This design was run with a modified .lib file in place of the original IHP SG13G2 PDK's. Gate delays, capacitances and power were changed (see the excerpt below), so these are not the results of the original IHP SG13G2. The PDK's .lef, .gds and wire RC files are unchanged.

### src/rtl/fetch_sequencer.sv
// Instruction fetch and sequencing stage: owns the PC and the instruction register,
// fetches one-byte instructions over the shared memory bus and steps each one
// through FETCH, EXEC and, for lb/sb, a MEM access on the same bus.
module fetch_sequencer #(
  parameter int unsigned            ADDR_WIDTH = 8,
  parameter logic [ADDR_WIDTH-1:0]  RESET_PC   = '0
) (
  input  logic                  clk,
  input  logic                  rst_n,
  output logic                  mem_req,
  output logic                  mem_we,
  output logic [ADDR_WIDTH-1:0] mem_addr,
  input  logic                  mem_ready,
  input  logic [7:0]            mem_rdata,
  input  logic [ADDR_WIDTH-1:0] data_addr,
  input  logic                  pc_load,
  input  logic [ADDR_WIDTH-1:0] pc_next,
  output logic [ADDR_WIDTH-1:0] pc,
  output logic [4:0]            opcode,
  output logic [2:0]            operand,
  output logic                  exec_en,
  output logic                  mem_done
);

  typedef enum logic [1:0] {StIdle, StFetch, StExec, StMem} state_e;

  state_e                state_q;
  logic [ADDR_WIDTH-1:0] pc_q;
  logic [7:0]            ir_q;
  logic                  is_lb;
  logic                  is_sb;
  logic                  is_mem_op;

  // Local decode of the two bus-accessing opcodes (opcode[4:1] == IR[7:4]).
  always_comb begin
    is_lb     = (ir_q[7:4] == 4'b1001);
    is_sb     = (ir_q[7:4] == 4'b1010);
    is_mem_op = is_lb | is_sb;
  end

  // Sequencer state, PC and IR; reset abandons any in-flight access.
  always_ff @(posedge clk or negedge rst_n) begin
    if (!rst_n) begin
      state_q <= StIdle;
      pc_q    <= RESET_PC;
      ir_q    <= 8'h00;
    end else begin
      unique case (state_q)
        StIdle: state_q <= StFetch;
        StFetch: begin
          if (mem_ready) begin
            ir_q    <= mem_rdata;
            pc_q    <= pc_q + ADDR_WIDTH'(1);
            state_q <= StExec;
          end
        end
        StExec: begin
          if (is_mem_op) begin
            // pc_load is deliberately ignored for lb/sb.
            state_q <= StMem;
          end else begin
            if (pc_load) begin
              pc_q <= pc_next;
            end
            state_q <= StFetch;
          end
        end
        StMem: begin
          if (mem_ready) begin
            state_q <= StFetch;
          end
        end
        default: state_q <= StIdle;
      endcase
    end
  end

  // Moore bus/strobe outputs decoded from state; mem_done also qualifies on mem_ready.
  always_comb begin
    mem_req  = 1'b0;
    mem_we   = 1'b0;
    mem_addr = pc_q;
    exec_en  = 1'b0;
    mem_done = 1'b0;
    unique case (state_q)
      StIdle: ;
      StFetch: mem_req = 1'b1;
      StExec: exec_en = 1'b1;
      StMem: begin
        mem_req  = 1'b1;
        mem_we   = is_sb;
        mem_addr = data_addr;
        mem_done = mem_ready;
      end
      default: ;
    endcase
  end

  // IR fields and PC straight from registers.
  always_comb begin
    pc      = pc_q;
    opcode  = ir_q[7:3];
    operand = ir_q[2:0];
  end

endmodule

### config.mk
export PLATFORM = ihp-sg13g2
export DESIGN_NAME = fetch_sequencer
export DESIGN_NICKNAME = d
export VERILOG_FILES = /design/src/rtl/fetch_sequencer.sv
export SDC_FILE = /design/constraint.sdc
export NUM_CORES = 1
export LEC_CHECK = 0
export BUFFER_PORTS_ARGS = -buffer_cell sg13g2_buf_2
export CAP_MARGIN = 10
export CORE_MARGIN = 25
export CORE_UTILIZATION = 30
export DETAILED_ROUTE_END_ITERATION = 10
export LIB_FILES = /design/modified/sg13g2_stdcell_typ_1p20V_25C.lib
export PLACE_DENSITY = 0.59
export REMOVE_ABC_BUFFERS = 1
export SLEW_MARGIN = 20
export SYNTH_ARGS = -nofsm -noshare
export SYNTH_HDL_FRONTEND = slang
export SYNTH_SLANG_ARGS = --single-unit
### constraint.sdc
create_clock -name clk -period 1.99 [get_ports clk]
set_clock_uncertainty 0.2 [all_clocks]
set_input_delay 0.0995 -clock clk [delete_from_list [all_inputs] [get_ports clk]]
set_output_delay 0.0995 -clock clk [all_outputs]
set_load 0.02 [all_outputs]
### ihp-sg13g2_excerpts/config.mk
# From ihp-sg13g2/config.mk (excerpt)
# A value set with ?= is a default, which the design's own settings replace.
export DONT_USE_CELLS += \
sg13g2_lgcp_1 \
sg13g2_sighold \
sg13g2_slgcp_1 \
sg13g2_dfrbp_2
export IO_PLACER_V ?= Metal2
export IO_PLACER_H ?= Metal3
export CORE_MARGIN ?= 17.5
export PLACE_DENSITY ?= 0.65
export MIN_ROUTING_LAYER    ?= Metal2
export MAX_ROUTING_LAYER    ?= Metal5
### ihp-sg13g2_excerpts/tech.lef
# From ihp-sg13g2/lef/sg13g2_tech.lef (excerpt)
LAYER Metal2
  TYPE ROUTING ;
  DIRECTION VERTICAL ;
  PITCH 0.48 ;
  WIDTH 0.20 ;
END Metal2
LAYER Metal3
  TYPE ROUTING ;
  DIRECTION HORIZONTAL ;
  PITCH 0.42 ;
  WIDTH 0.20 ;
END Metal3
LAYER Metal4
  TYPE ROUTING ;
  DIRECTION VERTICAL ;
  PITCH 0.48 ;
  WIDTH 0.20 ;
END Metal4
LAYER Metal5
  TYPE ROUTING ;
  DIRECTION HORIZONTAL ;
  PITCH 0.42 ;
  WIDTH 0.20 ;
END Metal5
# From ihp-sg13g2/lef/sg13g2_stdcell.lef (excerpt)
SITE CoreSite
  CLASS CORE ;
  SIZE 0.48 BY 3.78 ;
END CoreSite
### ihp-sg13g2_excerpts/setRC.tcl
# From ihp-sg13g2/setRC.tcl (excerpt)
# kohm/um and pF/um, for estimates until the routed wires are extracted.
set_layer_rc -layer Metal2 -resistance 2.53519E-03 -capacitance 1.69121E-04
set_layer_rc -layer Metal3 -resistance 1.54329E-03 -capacitance 1.82832E-04
set_layer_rc -layer Metal4 -resistance 6.31424E-04 -capacitance 1.66454E-04
set_layer_rc -layer Metal5 -resistance 6.84051E-04 -capacitance 8.57431E-05
set_wire_rc -signal -resistance 2.07259E-03 -capacitance 1.73072E-04
set_wire_rc -clock -resistance 2.48603E-03 -capacitance 1.44812E-04
### ihp-sg13g2_excerpts/modified/cells.lib
/* Modified .lib (not the original IHP SG13G2 values) */
/* Excerpt of the modified library that the flow read. It holds, for a selection of cell families,
   the type with the most instances after synthesis (run 1). Some cells of the worst setup path
   after layout (run 1) are included. Delay tables are given for some arcs of that path, cut to the
   rows and columns near its slews and loads. Where several tables fit an arc's edges, the slowest
   sets its delay; tables that set no delay on this path are left out. The other tables are samples,
   cut to their first index points. Other cells, attributes and tables are omitted. */
/* /design/modified/sg13g2_stdcell_typ_1p20V_25C.lib (modified) */
library (sg13g2_stdcell_typ_1p20V_25C) {
  delay_model : table_lookup;
  capacitive_load_unit (1,pf);
  leakage_power_unit : "1pW";
  time_unit : "1ns";
  voltage_unit : "1V";
  nom_voltage : 1.2;
  power_lut_template (POWER_7x7ds1) {
    variable_1 : input_transition_time;
    variable_2 : total_output_net_capacitance;
  }
  lu_table_template (TIMING_DELAY_7x7ds1) {
    variable_1 : input_net_transition;
    variable_2 : total_output_net_capacitance;
  }
  power_lut_template (passive_POWER_7x1ds1) {
    variable_1 : input_transition_time;
  }
  cell (sg13g2_a22oi_1) {
    area : 10.8486;
    cell_leakage_power : 269.398;
    pin (Y) {
      direction : "output";
      function : "!((A1*A2)+(B1*B2))";
      max_capacitance : 0.3;
      timing () {
        related_pin : "A1";
        timing_sense : negative_unate;
        timing_type : combinational;
        when : "(A2 * B1)";
        cell_fall (TIMING_DELAY_7x7ds1) {
          index_1 ("0.0966, 0.174");
          index_2 ("0.001, 0.0234");
          values ( \
            "0.0563038, 0.134465", \
            "0.0713854, 0.162148" \
          );
        }
      }
    }
    pin (A1) {
      direction : "input";
      capacitance : 0.00260703;
    }
    pin (A2) {
      direction : "input";
      capacitance : 0.00260038;
    }
    pin (B1) {
      direction : "input";
      capacitance : 0.00255181;
    }
    pin (B2) {
      direction : "input";
      capacitance : 0.00253293;
    }
  }
  cell (sg13g2_and2_1) {
    area : 9.072;
    pin (X) {
      direction : "output";
      function : "(A*B)";
      max_capacitance : 0.3;
      timing () {
        related_pin : "B";
        timing_sense : positive_unate;
        timing_type : combinational;
        cell_rise (TIMING_DELAY_7x7ds1) {
          index_1 ("0.0966, 0.174");
          index_2 ("0.0234, 0.039, 0.0648");
          values ( \
            "0.162843, 0.204307, 0.27237", \
            "0.184005, 0.225523, 0.293711" \
          );
        }
      }
    }
    pin (A) {
      direction : "input";
      capacitance : 0.00223745;
    }
    pin (B) {
      direction : "input";
      capacitance : 0.00223179;
    }
  }
  cell (sg13g2_and3_1) {
    area : 12.7008;
    cell_leakage_power : 225.859;
    pin (X) {
      direction : "output";
      function : "(A*B*C)";
      max_capacitance : 0.3;
    }
    pin (A) {
      direction : "input";
      capacitance : 0.00223143;
    }
    pin (B) {
      direction : "input";
      capacitance : 0.00221268;
    }
    pin (C) {
      direction : "input";
      capacitance : 0.00221978;
    }
  }
  cell (sg13g2_buf_1) {
    area : 7.2576;
    cell_leakage_power : 202.983;
    pin (X) {
      direction : "output";
      function : "A";
      max_capacitance : 0.3;
    }
    pin (A) {
      direction : "input";
      capacitance : 0.00162964;
    }
  }
  cell (sg13g2_dfrbpq_1) {
    area : 48.9888;
    cell_leakage_power : 633.04;
    pin (Q) {
      direction : "output";
      function : "IQ";
      max_capacitance : 0.3;
      timing () {
        related_pin : "CLK";
        timing_sense : non_unate;
        timing_type : rising_edge;
        cell_rise (TIMING_DELAY_7x7ds1) {
          index_1 ("0.0186, 0.0966");
          index_2 ("0.001, 0.0234, 0.039");
          values ( \
            "0.176633, 0.250358, 0.299305", \
            "0.219088, 0.293463, 0.342541" \
          );
        }
      }
    }
    pin (CLK) {
      direction : "input";
      capacitance : 0.00227114;
      internal_power () {
        rise_power (passive_POWER_7x1ds1) {
          index_1 ("0.0186, 0.0966");
          values ( \
            "0.010384, 0.0100209" \
          );
        }
      }
    }
    pin (D) {
      direction : "input";
      capacitance : 0.00116409;
    }
    pin (RESET_B) {
      direction : "input";
      capacitance : 0.00417106;
    }
    ff (IQ,IQN) {
      clear : "RESET_B'";
      clocked_on : "CLK";
      next_state : "D";
    }
  }
  cell (sg13g2_dlygate4sd3_1) {
    area : 16.3296;
    pin (X) {
      direction : "output";
      function : "A";
      max_capacitance : 0.3;
      timing () {
        related_pin : "A";
        timing_sense : positive_unate;
        timing_type : combinational;
        cell_rise (TIMING_DELAY_7x7ds1) {
          index_1 ("0.0186, 0.0966");
          index_2 ("0.001, 0.0234, 0.039");
          values ( \
            "0.369205, 0.452562, 0.500544", \
            "0.412666, 0.496064, 0.543959" \
          );
        }
      }
    }
    pin (A) {
      direction : "input";
      capacitance : 0.00108126;
    }
  }
  cell (sg13g2_inv_1) {
    area : 5.4432;
    cell_leakage_power : 165.068;
    pin (Y) {
      direction : "output";
      function : "!(A)";
      max_capacitance : 0.3;
      timing () {
        related_pin : "A";
        timing_sense : negative_unate;
        timing_type : combinational;
        cell_rise (TIMING_DELAY_7x7ds1) {
          index_1 ("0.0186, 0.0966");
          index_2 ("0.001, 0.0234, 0.039");
          values ( \
            "0.0158348, 0.0653706, 0.0986655", \
            "0.0306717, 0.0980818, 0.132703" \
          );
        }
      }
    }
    pin (A) {
      direction : "input";
      capacitance : 0.00278143;
    }
  }
  cell (sg13g2_mux2_1) {
    area : 18.144;
    cell_leakage_power : 379.362;
    pin (X) {
      direction : "output";
      function : "(!S*A0)+(S*A1)";
      max_capacitance : 0.3;
      timing () {
        related_pin : "A0";
        timing_sense : positive_unate;
        timing_type : combinational;
        cell_rise (TIMING_DELAY_7x7ds1) {
          index_1 ("0.0186, 0.0966, 0.174");
          index_2 ("0.001, 0.0234, 0.039");
          values ( \
            "0.0972031, 0.184091, 0.238706", \
            "0.140898, 0.228195, 0.282929", \
            "0.170631, 0.259027, 0.313937" \
          );
        }
      }
      internal_power () {
        related_pin : "S";
        rise_power (POWER_7x7ds1) {
          index_1 ("0.0186, 0.0966");
          index_2 ("0.001, 0.0234, 0.039");
          values ( \
            "0.00608144, 0.00633644, 0.00635486", \
            "0.00602024, 0.00626231, 0.00630144" \
          );
        }
      }
    }
    pin (A0) {
      direction : "input";
      capacitance : 0.00236347;
    }
    pin (A1) {
      direction : "input";
      capacitance : 0.00245192;
    }
    pin (S) {
      direction : "input";
      capacitance : 0.00429276;
    }
  }
  cell (sg13g2_nand3_1) {
    area : 9.072;
    cell_leakage_power : 224.937;
    pin (Y) {
      direction : "output";
      function : "!(A*B*C)";
      max_capacitance : 0.3;
      internal_power () {
        related_pin : "C";
        rise_power (POWER_7x7ds1) {
          index_1 ("0.0186, 0.0966, 0.174");
          index_2 ("0.001, 0.0234, 0.039");
          values ( \
            "0.00235165, 0.00236357, 0.00232396", \
            "0.00213936, 0.00225689, 0.00225109", \
            "0.00219924, 0.00220049, 0.00223227" \
          );
        }
      }
    }
    pin (A) {
      direction : "input";
      capacitance : 0.00241901;
    }
    pin (B) {
      direction : "input";
      capacitance : 0.00252797;
    }
    pin (C) {
      direction : "input";
      capacitance : 0.0025025;
    }
  }
  cell (sg13g2_nand3b_1) {
    area : 12.7008;
    pin (Y) {
      direction : "output";
      function : "!(!A_N*B*C)";
      max_capacitance : 0.3;
      timing () {
        related_pin : "B";
        timing_sense : negative_unate;
        timing_type : combinational;
        cell_fall (TIMING_DELAY_7x7ds1) {
          index_1 ("0.0186, 0.0966");
          index_2 ("0.001, 0.0234");
          values ( \
            "0.0528576, 0.180875", \
            "0.0761662, 0.212383" \
          );
        }
      }
    }
    pin (A_N) {
      direction : "input";
      capacitance : 0.00186695;
    }
    pin (B) {
      direction : "input";
      capacitance : 0.0024974;
    }
    pin (C) {
      direction : "input";
      capacitance : 0.00251147;
    }
  }
  cell (sg13g2_nor2_1) {
    area : 7.2576;
    cell_leakage_power : 181.602;
    pin (Y) {
      direction : "output";
      function : "!(A+B)";
      max_capacitance : 0.3;
      timing () {
        related_pin : "A";
        timing_sense : negative_unate;
        timing_type : combinational;
        cell_rise (TIMING_DELAY_7x7ds1) {
          index_1 ("0.0186, 0.0966");
          index_2 ("0.001, 0.0234, 0.039");
          values ( \
            "0.0503375, 0.2075, 0.315235", \
            "0.0787327, 0.244848, 0.352945" \
          );
        }
      }
    }
    pin (A) {
      direction : "input";
      capacitance : 0.00234132;
    }
    pin (B) {
      direction : "input";
      capacitance : 0.00224768;
    }
  }
  cell (sg13g2_o21ai_1) {
    area : 9.072;
    cell_leakage_power : 198.825;
    pin (Y) {
      direction : "output";
      function : "!((A1+A2)*B1)";
      max_capacitance : 0.3;
      timing () {
        related_pin : "B1";
        timing_sense : negative_unate;
        timing_type : combinational;
        when : "(!A1 * A2)";
        cell_rise (TIMING_DELAY_7x7ds1) {
          index_1 ("0.0966, 0.174, 0.3294, 0.6408");
          index_2 ("0.001, 0.0234, 0.039");
          values ( \
            "0.0544913, 0.160509, 0.218742", \
            "0.0681384, 0.199961, 0.262964", \
            "0.0874802, 0.263318, 0.340006", \
            "0.113117, 0.357806, 0.459612" \
          );
        }
      }
    }
    pin (A1) {
      direction : "input";
      capacitance : 0.00289953;
    }
    pin (A2) {
      direction : "input";
      capacitance : 0.00287292;
    }
    pin (B1) {
      direction : "input";
      capacitance : 0.00276028;
    }
  }
  cell (sg13g2_or2_1) {
    area : 9.072;
    cell_leakage_power : 243.577;
    pin (X) {
      direction : "output";
      function : "(A+B)";
      max_capacitance : 0.3;
      timing () {
        related_pin : "A";
        timing_sense : positive_unate;
        timing_type : combinational;
        cell_rise (TIMING_DELAY_7x7ds1) {
          index_1 ("0.0186, 0.0966, 0.174");
          index_2 ("0.001, 0.0234");
          values ( \
            "0.064258, 0.139469", \
            "0.106625, 0.182432", \
            "0.133947, 0.210745" \
          );
        }
      }
    }
    pin (A) {
      direction : "input";
      capacitance : 0.00249344;
    }
    pin (B) {
      direction : "input";
      capacitance : 0.00232009;
    }
  }
  cell (sg13g2_xnor2_1) {
    area : 14.5152;
    cell_leakage_power : 484.97;
    pin (Y) {
      direction : "output";
      function : "!(A^B)";
      max_capacitance : 0.3;
      timing () {
        related_pin : "A";
        timing_sense : non_unate;
        timing_type : combinational;
        cell_rise (TIMING_DELAY_7x7ds1) {
          index_1 ("0.0186, 0.0966, 0.174");
          index_2 ("0.001, 0.0234, 0.039");
          values ( \
            "0.0467806, 0.160317, 0.237658", \
            "0.0704665, 0.187981, 0.265636", \
            "0.0851806, 0.211876, 0.290201" \
          );
        }
      }
    }
    pin (A) {
      direction : "input";
      capacitance : 0.00511583;
    }
    pin (B) {
      direction : "input";
      capacitance : 0.00463036;
    }
  }
}
The following results are with the modified .lib, not the original.
==> The excerpt's cells in the synthesized netlist (run 1) <==
{ "synth_cells_by_type": {"columns": ["cell", "n", "total_area_um2"], "rows": [
  ["dfrbpq_1", 18, 881.8],
  ["mux2_1", 16, 290.3],
  ["inv_1", 12, 65.3],
  ["nand3_1", 11, 99.8],
  ["o21ai_1", 10, 90.7],
  ["a22oi_1", 7, 75.9],
  ["buf_1", 3, 21.8],
  ["nor2_1", 3, 21.8],
  ["xnor2_1", 2, 29.0],
  ["and3_1", 2, 25.4],
  ["nand3b_1", 2, 25.4],
  ["or2_1", 2, 18.1],
  ["and2_1", 1, 9.1],
  ["other types (12)", 24, 259.5],
  ["all cells", 113, 1913.9]
]} }

==> Cell delays on the worst setup path of the routed design (run 1) <==
Loads are pin plus wire capacitance. Wire resistance can move a delay away from a plain table lookup.
{ "layout_launch": {"path_type": "input-to-reg", "port_arrival_ns": 0.0995} }
{ "layout_path_arcs": {"columns": ["cell", "pins", "edge_in_out", "input_wire_delay_ns", "in_slew_ns", "fanout", "load_cap_pF", "arc_delay_ns", "t_out_ns"], "rows": [
  ["dlygate4sd3_1", "A->X", "rise->rise", 0.0000, 0.0001, 1, 0.0029, 0.3659, 0.4654],
  ["buf_2", "A->X", "rise->rise", 0.0000, 0.0366, 3, 0.0134, 0.0896, 0.5551],
  ["nand3b_1", "B->Y", "rise->fall", 0.0001, 0.0410, 5, 0.0232, 0.1887, 0.7439],
  ["o21ai_1", "B1->Y", "fall->rise", 0.0000, 0.1987, 4, 0.0148, 0.1566, 0.9005],
  ["buf_1", "A->X", "rise->rise", 0.0002, 0.1950, 8, 0.0310, 0.2096, 1.1103],
  ["and2_1", "B->X", "rise->rise", 0.0005, 0.1419, 7, 0.0297, 0.1918, 1.3026],
  ["a22oi_1", "A1->Y", "rise->fall", 0.0004, 0.1222, 1, 0.0033, 0.0698, 1.3728]
]} }
{ "layout_path_end": {"t_arrival_ns": 1.3728, "required_ns": 1.8525, "path_slack_ns": 0.4797} }

The following results are with the modified .lib, not the original.
==> flow_summary_export.csv, run 1 <==
group,metric,value,unit
cts,cts_tree,"done",
setup_path,critPathCaptureType,"register",
grt,grt_max_degree,9,
floorplanning,tap-cell-count,0,
floorplanning,initial_core_util,0.320,
power_and_ir_drop,combPwrFrac,0.441,
synth,ys_ff_latch,18,
final_layout,final_cells,193,
grt,antenna_found_initial,0,
routing,vias,1050,
final_layout,syn_to_final_growth,44.5,%
routing,finalWirelength,5180,um
worst_hold_path,min_path_type,"in2reg",
synth,syn_avg_cell_area,16.9,um^2
synth,synth_comb_area_leader,"simple AND/OR/NAND/NOR gates",
setup_path,path_class,"in2reg",
synth,post_synth_and_or_nand_nor_area_fraction,0.187,
grt,grt_pass1_vias,1146,
routing,drt_iter0_markers,47,
cts,cts_resized,0,
final_layout,layout.nets,221,
routing,routedWlPerCell,26.8,um
synth,synth-xor-area-share,0.0152,
sta,max_freq,662,MHz
floorplanning,core,5990,um^2
sta,hold_viol_final,0,
setup_path,path_max_fanout,8,
synth,yosysWarnings,1,
sta,rsz0062_at_grt,"false",
synth,synthFlopType,"dfrbpq_1",
synth,synthMuxAreaShare,0.152,
power_and_ir_drop,seq_power_share,0.446,
routing,top_layer_used,"Metal4",
worst_hold_path,hold_start,"pc_load",
sta,tns,0,ns
setup_path,arrival,1.37,ns
grt,grt_pass1_wl,7930,um
setup_path,cp_slowest_cell,"dlygate4sd3_1",
power_and_ir_drop,switching_share,0.343,
routing,postRouteAntennaNets,0,
setup_path,max_stage_delay,0.37,ns
routing,wl_metal4,19,um
place,portBuffers,55,
routing,drc,0,
setup_path,path_cells,"dlygate4sd3_1 -> buf_2 -> nand3b_1 -> o21ai_1 -> buf_1 -> and2_1 -> a22oi_1",
synth,synth_seq_area_share,0.461,
sta,finalCritPeriodShare,0.759,
power_and_ir_drop,p_sw,591,uW
sta,drv_fanout,0,
synth,synth_compound_area_frac,0.0985,
setup_path,startpoint_type,"input port",
cts,insertion_delay,0.20,ns
sta,relSlewSlack,0.905,
place,finalWeightedCongestion,0.551,
synth,synthDistinctLibCells,25,
sta,setup_viol,0,
synth,syn_inst,113,
synth,syn_area,1910,um^2
run_status,status,"finished, final reports clean",
floorplanning,rows,20,
setup_path,timing.rr.start,"state_q[1]$_DFFE_PN0P_",
floorplanning,fp.dieH,130,um
job,drv_cap,0,
routing,wl_metal2,2610,um
sta,period_minus_slack,1.51,ns
place,dp.cells,168,
cts,clk_pin_slew_worst_paths,0.04,ns
cts,cts_root_buf,"buf_4",
grt,gr-total-overflow,0,
cts,cts-htree-levels,2,
power_and_ir_drop,p_int,1130,uW
power_and_ir_drop,p_leak,0.370,uW
routing,drt_first_pass_iters,4,
sta,drv_slew,0,
routing,metal3_length,2550,um
sta,worst_pin_slew,0.237,ns
cts,cts.sinks,18,
final_layout,drive_gt1_frac,0.326,
floorplanning,die_area,16900,um^2
final_layout,layout_commonest_cell,"buf_2",
routing,viasPerCell,5.44,
cts,numCtsBuffers,5,
grt,groute.usage.overall,0.0425,
final_layout,antenna-diode-count,0,
power_and_ir_drop,pwr-share-clk,0.113,
place,dp_hpwl,4180,um
power_and_ir_drop,power.density,623,nW/um^2
floorplanning,dieWidth,130,um
setup_path,worstPathRequired,1.85,ns
power_and_ir_drop,max-vdd-ir-drop,4.50,mV
setup_path,critPathLaunch,"mem_ready",
floorplanning,io_pins,56,
cts,clk_path_buf_depth,2,
final_layout,layout.cells.most_common_list,"55 x buf_2, 18 x dlygate4sd3_1, 18 x dfrbpq_1",
-- critical path: cells and delay by family --
family / cells / cell delay [ns]
AO/OA/AOI/OAI: 2 / 0.23
buffers and inverters: 3 / 0.67
AND/OR/NAND/NOR: 2 / 0.38
-- path summary, 6_finish.rpt --
check	cells after the start	end	slack, ns
min in group asynchronous	2	ir_q[3]$_DFFE_PN0P_	0.33
worst max register to register	5	pc[6]$_DFFE_PN0P_	0.56
worst min-delay path	5	pc[6]$_DFFE_PN0P_	0.04
worst min register to register	2	pc[7]$_DFFE_PN0P_	0.13
worst max-delay path	7	pc[6]$_DFFE_PN0P_	0.48
max in group asynchronous	3	state_q[0]$_DFFE_PN0P_	0.97
-- per-layer routing --
metal | global-route usage | vias up
Metal5 | 0 | -
Metal4 | 0 | 0
Metal3 | 0.0739 | 4
Metal2 | 0.0984 | 480
Metal1 | - | 566
-- per-stage QoR --
step	power (uW)	hold WS, ns	worst slack (ns)	instance area (um^2)	utilization
6_report	1720	0.0354	0.480	2770	0.462
5_1_grt	1850	0.0475	0.402	2770	0.462
4_1_cts	1740	0.0258	0.489	2770	0.462
3_5_place_dp	1530	0.116	0.585	2370	0.396
3_3_place_gp	1510	0.112	0.664	2370	0.396
2_1_floorplan	1210	0.00912	0.535	1810	-
-- synth_stat cells (2+ instances only) --
| cell type | n | area (um^2) |
|---|---|---|
| nand3_1 | 11 | 99.8 |
| a22oi_1 | 7 | 75.9 |
| nand2_1 | 7 | 50.8 |
| buf_1 | 3 | 21.8 |
| buf_2 | 2 | 18.1 |
| nand3b_1 | 2 | 25.4 |
| and3_1 | 2 | 25.4 |
| nand2b_1 | 3 | 27.2 |
| nor4_1 | 2 | 21.8 |
| or2_1 | 2 | 18.1 |
| inv_1 | 12 | 65.3 |
| o21ai_1 | 10 | 90.7 |
| buf_8 | 2 | 47.2 |
| dfrbpq_1 | 18 | 882 |
| xnor2_1 | 2 | 29.0 |
| mux2_1 | 16 | 290 |
| nand4_1 | 2 | 21.8 |
| nor2_1 | 3 | 21.8 |
-- power groups by stage --
stage	clock (uW)	sequential [uW]	combinational (uW)
after floorplan	0	846	363
after global placement	0	768	744
after detailed placement	0	778	750
after CTS	199	773	771
after global routing	215	796	841
final	195	769	760
-- cell families (layout without fill, tap and decap cells) --
kind of cell | count (synthesis) | count (layout)
buf+inv | 20 | 100
xor+xnor | 2 | 2
flops | 18 | 18
compound gates | 19 | 19
simple gates | 38 | 38
mux | 16 | 16
-- sequential cells by signal (all words and copies together), names as in the netlist --
register,cells
ir_q,8
pc,8
state_q,2
-- final cells by class --
class / count / area [um^2]
multi-input cells: 75 / 865
clock buffers: 7 / 102
fillers: 389 / 3220
repair buffers: 81 / 851
flip-flops and latches: 18 / 882
inverters: 12 / 65.3
-- timing repair --
action / CTS / global route
hold buffers: 18 / 0
endpoints found under the hold margin: 23 / 0
setup buffers: 0 / 0
No activity file was read; power rests on OpenSTA's default activity.
==> run 2: changes to the inputs <==
Clock period 1.99 ns to 1.5 ns, I/O delays scaled along.
The following results are with the modified .lib, not the original.
==> flow_summary_export.csv, run 2 (synthesis results as in run 1) <==
group,metric,value,unit
routing,drc,0,
final_layout,final_cells,195,
sta,hold_viol_final,0,
worst_hold_path,min_path_type,"in2reg",
cts,numCtsBuffers,5,
cts,cts_root_buf,"buf_4",
sta,relSlewSlack,0.895,
cts,postCtsSetupBuffers,0,
routing,postRouteAntennaNets,0,
final_layout,layout.nets,223,
floorplanning,tap-cell-count,0,
sta,tns,0,ns
grt,groute.usage.overall,0.0408,
sta,setup_viol,0,
setup_path,arrival,1.09,ns
routing,viasPerCell,5.24,
place,portBuffers,55,
job,drv_cap,0,
routing,drt_first_pass_iters,4,
grt,grt_pass1_vias,1036,
cts,clk_pin_slew_worst_paths,0.04,ns
place,dp.cells,170,
sta,period_minus_slack,1.37,ns
final_layout,drive_gt1_frac,0.328,
cts,cts_tree,"done",
sta,worst_pin_slew,0.264,ns
floorplanning,fp.dieH,130,um
final_layout,layout.cells.most_common_list,"56 x buf_2, 18 x dlygate4sd3_1, 18 x dfrbpq_1",
routing,drt_iter0_markers,82,
final_layout,antenna-diode-count,0,
cts,clk_path_buf_depth,2,
cts,insertion_delay,0.19,ns
sta,finalCritPeriodShare,0.913,
sta,rsz0062_at_grt,"false",
final_layout,layout_commonest_cell,"buf_2",
run_status,status,"finished, final reports clean",
setup_path,startpoint_type,"register",
setup_path,critPathCaptureType,"primary output",
routing,finalWirelength,5070,um
floorplanning,initial_core_util,0.320,
cts,cts.sinks,18,
grt,grt_max_degree,9,
setup_path,worstPathRequired,1.22,ns
routing,routedWlPerCell,26.0,um
setup_path,path_max_fanout,6,
sta,max_freq,730,MHz
grt,antenna_found_initial,0,
floorplanning,core,5990,um^2
routing,vias,1022,
floorplanning,die_area,16900,um^2
power_and_ir_drop,power.density,822,nW/um^2
sta,drv_slew,0,
grt,gr-total-overflow,0,
sta,drv_fanout,0,
floorplanning,rows,20,
floorplanning,io_pins,56,
power_and_ir_drop,p_leak,0.378,uW
place,finalWeightedCongestion,0.562,
setup_path,path_class,"reg2out",
power_and_ir_drop,total_power,2290,uW
place,dp_hpwl,4160,um
final_layout,syn_to_final_growth,45.3,%
cts,cts-htree-levels,2,
grt,grt_pass1_wl,7500,um
power_and_ir_drop,max-vdd-ir-drop,8.00,mV
floorplanning,dieWidth,130,um
==> run 2: cell type report <==
type	count	area (um^2)
Clock buffer	7	102
Inverter	12	65.3
Fill cell	363	3210
Multi-Input combinational cell	75	865
Sequential cell	18	882
Timing Repair Buffer	83	867
==> run 2: per-stage QoR <==
step / utilization / setup slack, ns / cell area (um^2) / hold WS (ns)
after global routing: 0.465 / 0.0463 / 2780 / 0.0806
after detailed placement: 0.398 / 0.207 / 2380 / 0.0992
after global placement: 0.398 / 0.242 / 2380 / 0.0979
after floorplan: - / 0.0452 / 1810 / -0.0154
final: 0.465 / 0.130 / 2780 / 0.0571
after CTS: 0.464 / 0.0447 / 2780 / 0.0515
==> run 2: path summary, 6_finish.rpt <==
path,cells past startpoint,startpoint,to,slack [ns]
worst max-delay path,4,state_q[1]$_DFFE_PN0P_,mem_addr[4],0.13
worst min register to register,2,pc[7]$_DFFE_PN0P_,pc[7]$_DFFE_PN0P_,0.13
min in group asynchronous,2,rst_n,ir_q[4]$_DFFE_PN0P_,0.31
worst min-delay path,5,pc_load,pc[6]$_DFFE_PN0P_,0.06
worst max register to register,6,state_q[0]$_DFFE_PN0P_,pc[4]$_DFFE_PN0P_,0.18
max in group asynchronous,3,rst_n,pc[0]$_DFFE_PN0P_,0.50
==> run 2: critical path, stage by stage (launching register included) <==
cell	delay (ns)
dfrbpq_1	0.26
nand2_1	0.16
buf_2	0.18
mux2_1	0.19
buf_2	0.11
==> run 2: timing repair <==
item | 4_1_cts | 5_1_grt
endpoints found under the setup margin | 0 | 6
resized for setup | 0 | 1
endpoints found under the hold margin | 22 | 0
hold buffers | 18 | 0
==> run 2: per-layer routing <==
metal | wire length (um) | track usage | vias up
Metal5 | 0 | 0 | -
Metal2 | 2460 | 0.0926 | 440
Metal3 | 2550 | 0.0725 | 12
Metal1 | - | - | 570
Metal4 | 66 | 0 | 0
==> run 2: report_power, final <==
group | internal [uW] | switching (uW)
registers | 894 | 128
logic | 456 | 550
clock network | 158 | 100
==> run 3: changes to the inputs <==
Settings changed: CELL_PAD_IN_SITES_DETAIL_PLACEMENT set to 2, CELL_PAD_IN_SITES_GLOBAL_PLACEMENT set to 2, CORE_UTILIZATION 30 to 29, CTS_CLUSTER_DIAMETER set to 150, PLACE_DENSITY 0.59 to 0.85.
The following results are with the modified .lib, not the original.
==> flow_summary_export.csv, run 3 (synthesis results as in run 1) <==
group,metric,value,unit
final_layout,final_core_util,0.435,
setup_path,critical_path.most_common_cell,"buf_2",
worst_hold_path,hold_start,"pc_load",
grt,grt_max_degree,9,
routing,postRouteAntennaNets,0,
worst_hold_path,min_path_type,"in2reg",
floorplanning,initial_core_util,0.299,
place,finalWeightedCongestion,0.557,
sta,hold_viol_final,0,
place,portBuffers,55,
power_and_ir_drop,power.density,842,nW/um^2
setup_path,startpoint_type,"register",
final_layout,drive_gt1_frac,0.333,
setup_path,path_cells,"nand2_1 -> buf_2 -> mux2_1 -> buf_2",
grt,groute.usage.overall,0.0475,
grt,grt_pass1_vias,1208,
floorplanning,rows,21,
cts,clk_pin_slew_worst_paths,0.04,ns
cts,numCtsBuffers,5,
routing,vias,1101,
sta,setup_viol,0,
sta,tns,0,ns
floorplanning,fp.dieH,131,um
sta,relSlewSlack,0.882,
routing,viasPerCell,5.65,
place,dp_hpwl,4710,um
grt,gr-total-overflow,0,
floorplanning,tap-cell-count,0,
floorplanning,die_area,17200,um^2
routing,finalWirelength,5950,um
cts,cts_tree,"done",
setup_path,max_stage_delay,0.26,ns
power_and_ir_drop,total_power,2340,uW
final_layout,n_fill_cell,434,
setup_path,critPathCaptureType,"primary output",
cts,cts-htree-levels,2,
cts,cts_root_buf,"buf_4",
setup_path,worstPathRequired,1.22,ns
setup_path,path_class,"reg2out",
sta,drv_slew,0,
setup_path,arrival,1.13,ns
cts,insertion_delay,0.20,ns
sta,period_minus_slack,1.40,ns
setup_path,path_max_fanout,6,
routing,wl_metal4,17,um
routing,drt_iter0_markers,58,
sta,finalCritPeriodShare,0.936,
sta,worst_pin_slew,0.297,ns
final_layout,antenna-diode-count,0,
setup_path,critPathLaunch,"state_q[1]$_DFFE_PN0P_",
final_layout,layout.nets,223,
setup_path,timing.rr.start,"pc[0]$_DFFE_PN0P_",
grt,grt_pass1_wl,8980,um
power_and_ir_drop,max-vdd-ir-drop,3.70,mV
final_layout,layout.cells.most_common_list,"57 x buf_2, 18 x dlygate4sd3_1, 18 x dfrbpq_1",
routing,drc,0,
cts,clk_path_buf_depth,2,
sta,max_freq,712,MHz
final_layout,layout_commonest_cell,"buf_2",
final_layout,syn_to_final_growth,45.4,%
routing,routedWlPerCell,30.5,um
run_status,status,"finished, final reports clean",
floorplanning,dieWidth,131,um
routing,wl_metal2,3200,um
cts,cts.sinks,18,
floorplanning,core,6400,um^2
sta,drv_fanout,0,
setup_path,cp_slowest_cell,"dfrbpq_1",
grt,antenna_found_initial,0,
power_and_ir_drop,p_leak,0.415,uW
floorplanning,io_pins,56,
sta,rsz0062_at_grt,"false",
routing,drt_first_pass_iters,3,
job,drv_cap,0,
routing,metal3_length,2730,um
sta,whs,0.0779,ns
-- run 3: cell types whose count changed in the layout (fill, tap and decap cells not counted) --
cell	previous run	this run
buf_1	9	8
buf_2	56	57
-- run 3: worst max-delay path, delay by kind of cell, from the launching register on --
family        cells  cell delay [ns]
buf+inv           2             0.30
flops             1             0.26
mux               1             0.19
simple gates      1             0.18
-- run 3: worst paths after layout --
check,to,slack [ns],cells past startpoint
max,mem_addr[2],0.1,4
min,pc[1]$_DFFE_PN0P_,0.08,6
max reg2reg,pc[5]$_DFFE_PN0P_,0.17,4
min reg2reg,pc[7]$_DFFE_PN0P_,0.12,2
max in group asynchronous,ir_q[4]$_DFFE_PN0P_,0.53,3
min in group asynchronous,state_q[1]$_DFFE_PN0P_,0.29,2
-- run 3: area by class of cell --
type	count	area, um^2	area share
timing repair buffer	83	869	0.312
inverter	12	65.3	0.0235
sequential	18	882	0.317
clock buffer	7	102	0.0365
multi-input combinational	75	865	0.311
-- run 3: where the power goes --
group          total (uW)  switching, uW  internal [uW]
logic                1050            595            460
clock network         257           99.2            158
registers            1030            138            894
-- run 3: routing by layer --
layer,GRT usage,vias to the layer above,part of all wire
Metal2,0.118,529,0.54
Metal1,-,568,-
Metal4,0,0,0.0029
Metal3,0.0769,4,0.46
Metal5,0,-,0
-- run 3: through the flow --
step,area [um^2],cells,worst slack (ns)
after floorplan,1810,105,0.0452
after global placement,2370,168,0.227
after detailed placement,2370,168,0.127
after CTS,2770,193,0.0308
after global routing,2780,195,0.00217
final,2780,195,0.0957
-- run 3: what timing repair did --
action | CTS | global route
hold endpoints to repair | 21 | 0
setup buffers | 0 | 2
resized for setup | 0 | 1
setup endpoints to repair | 0 | 10
hold buffers | 18 | 0
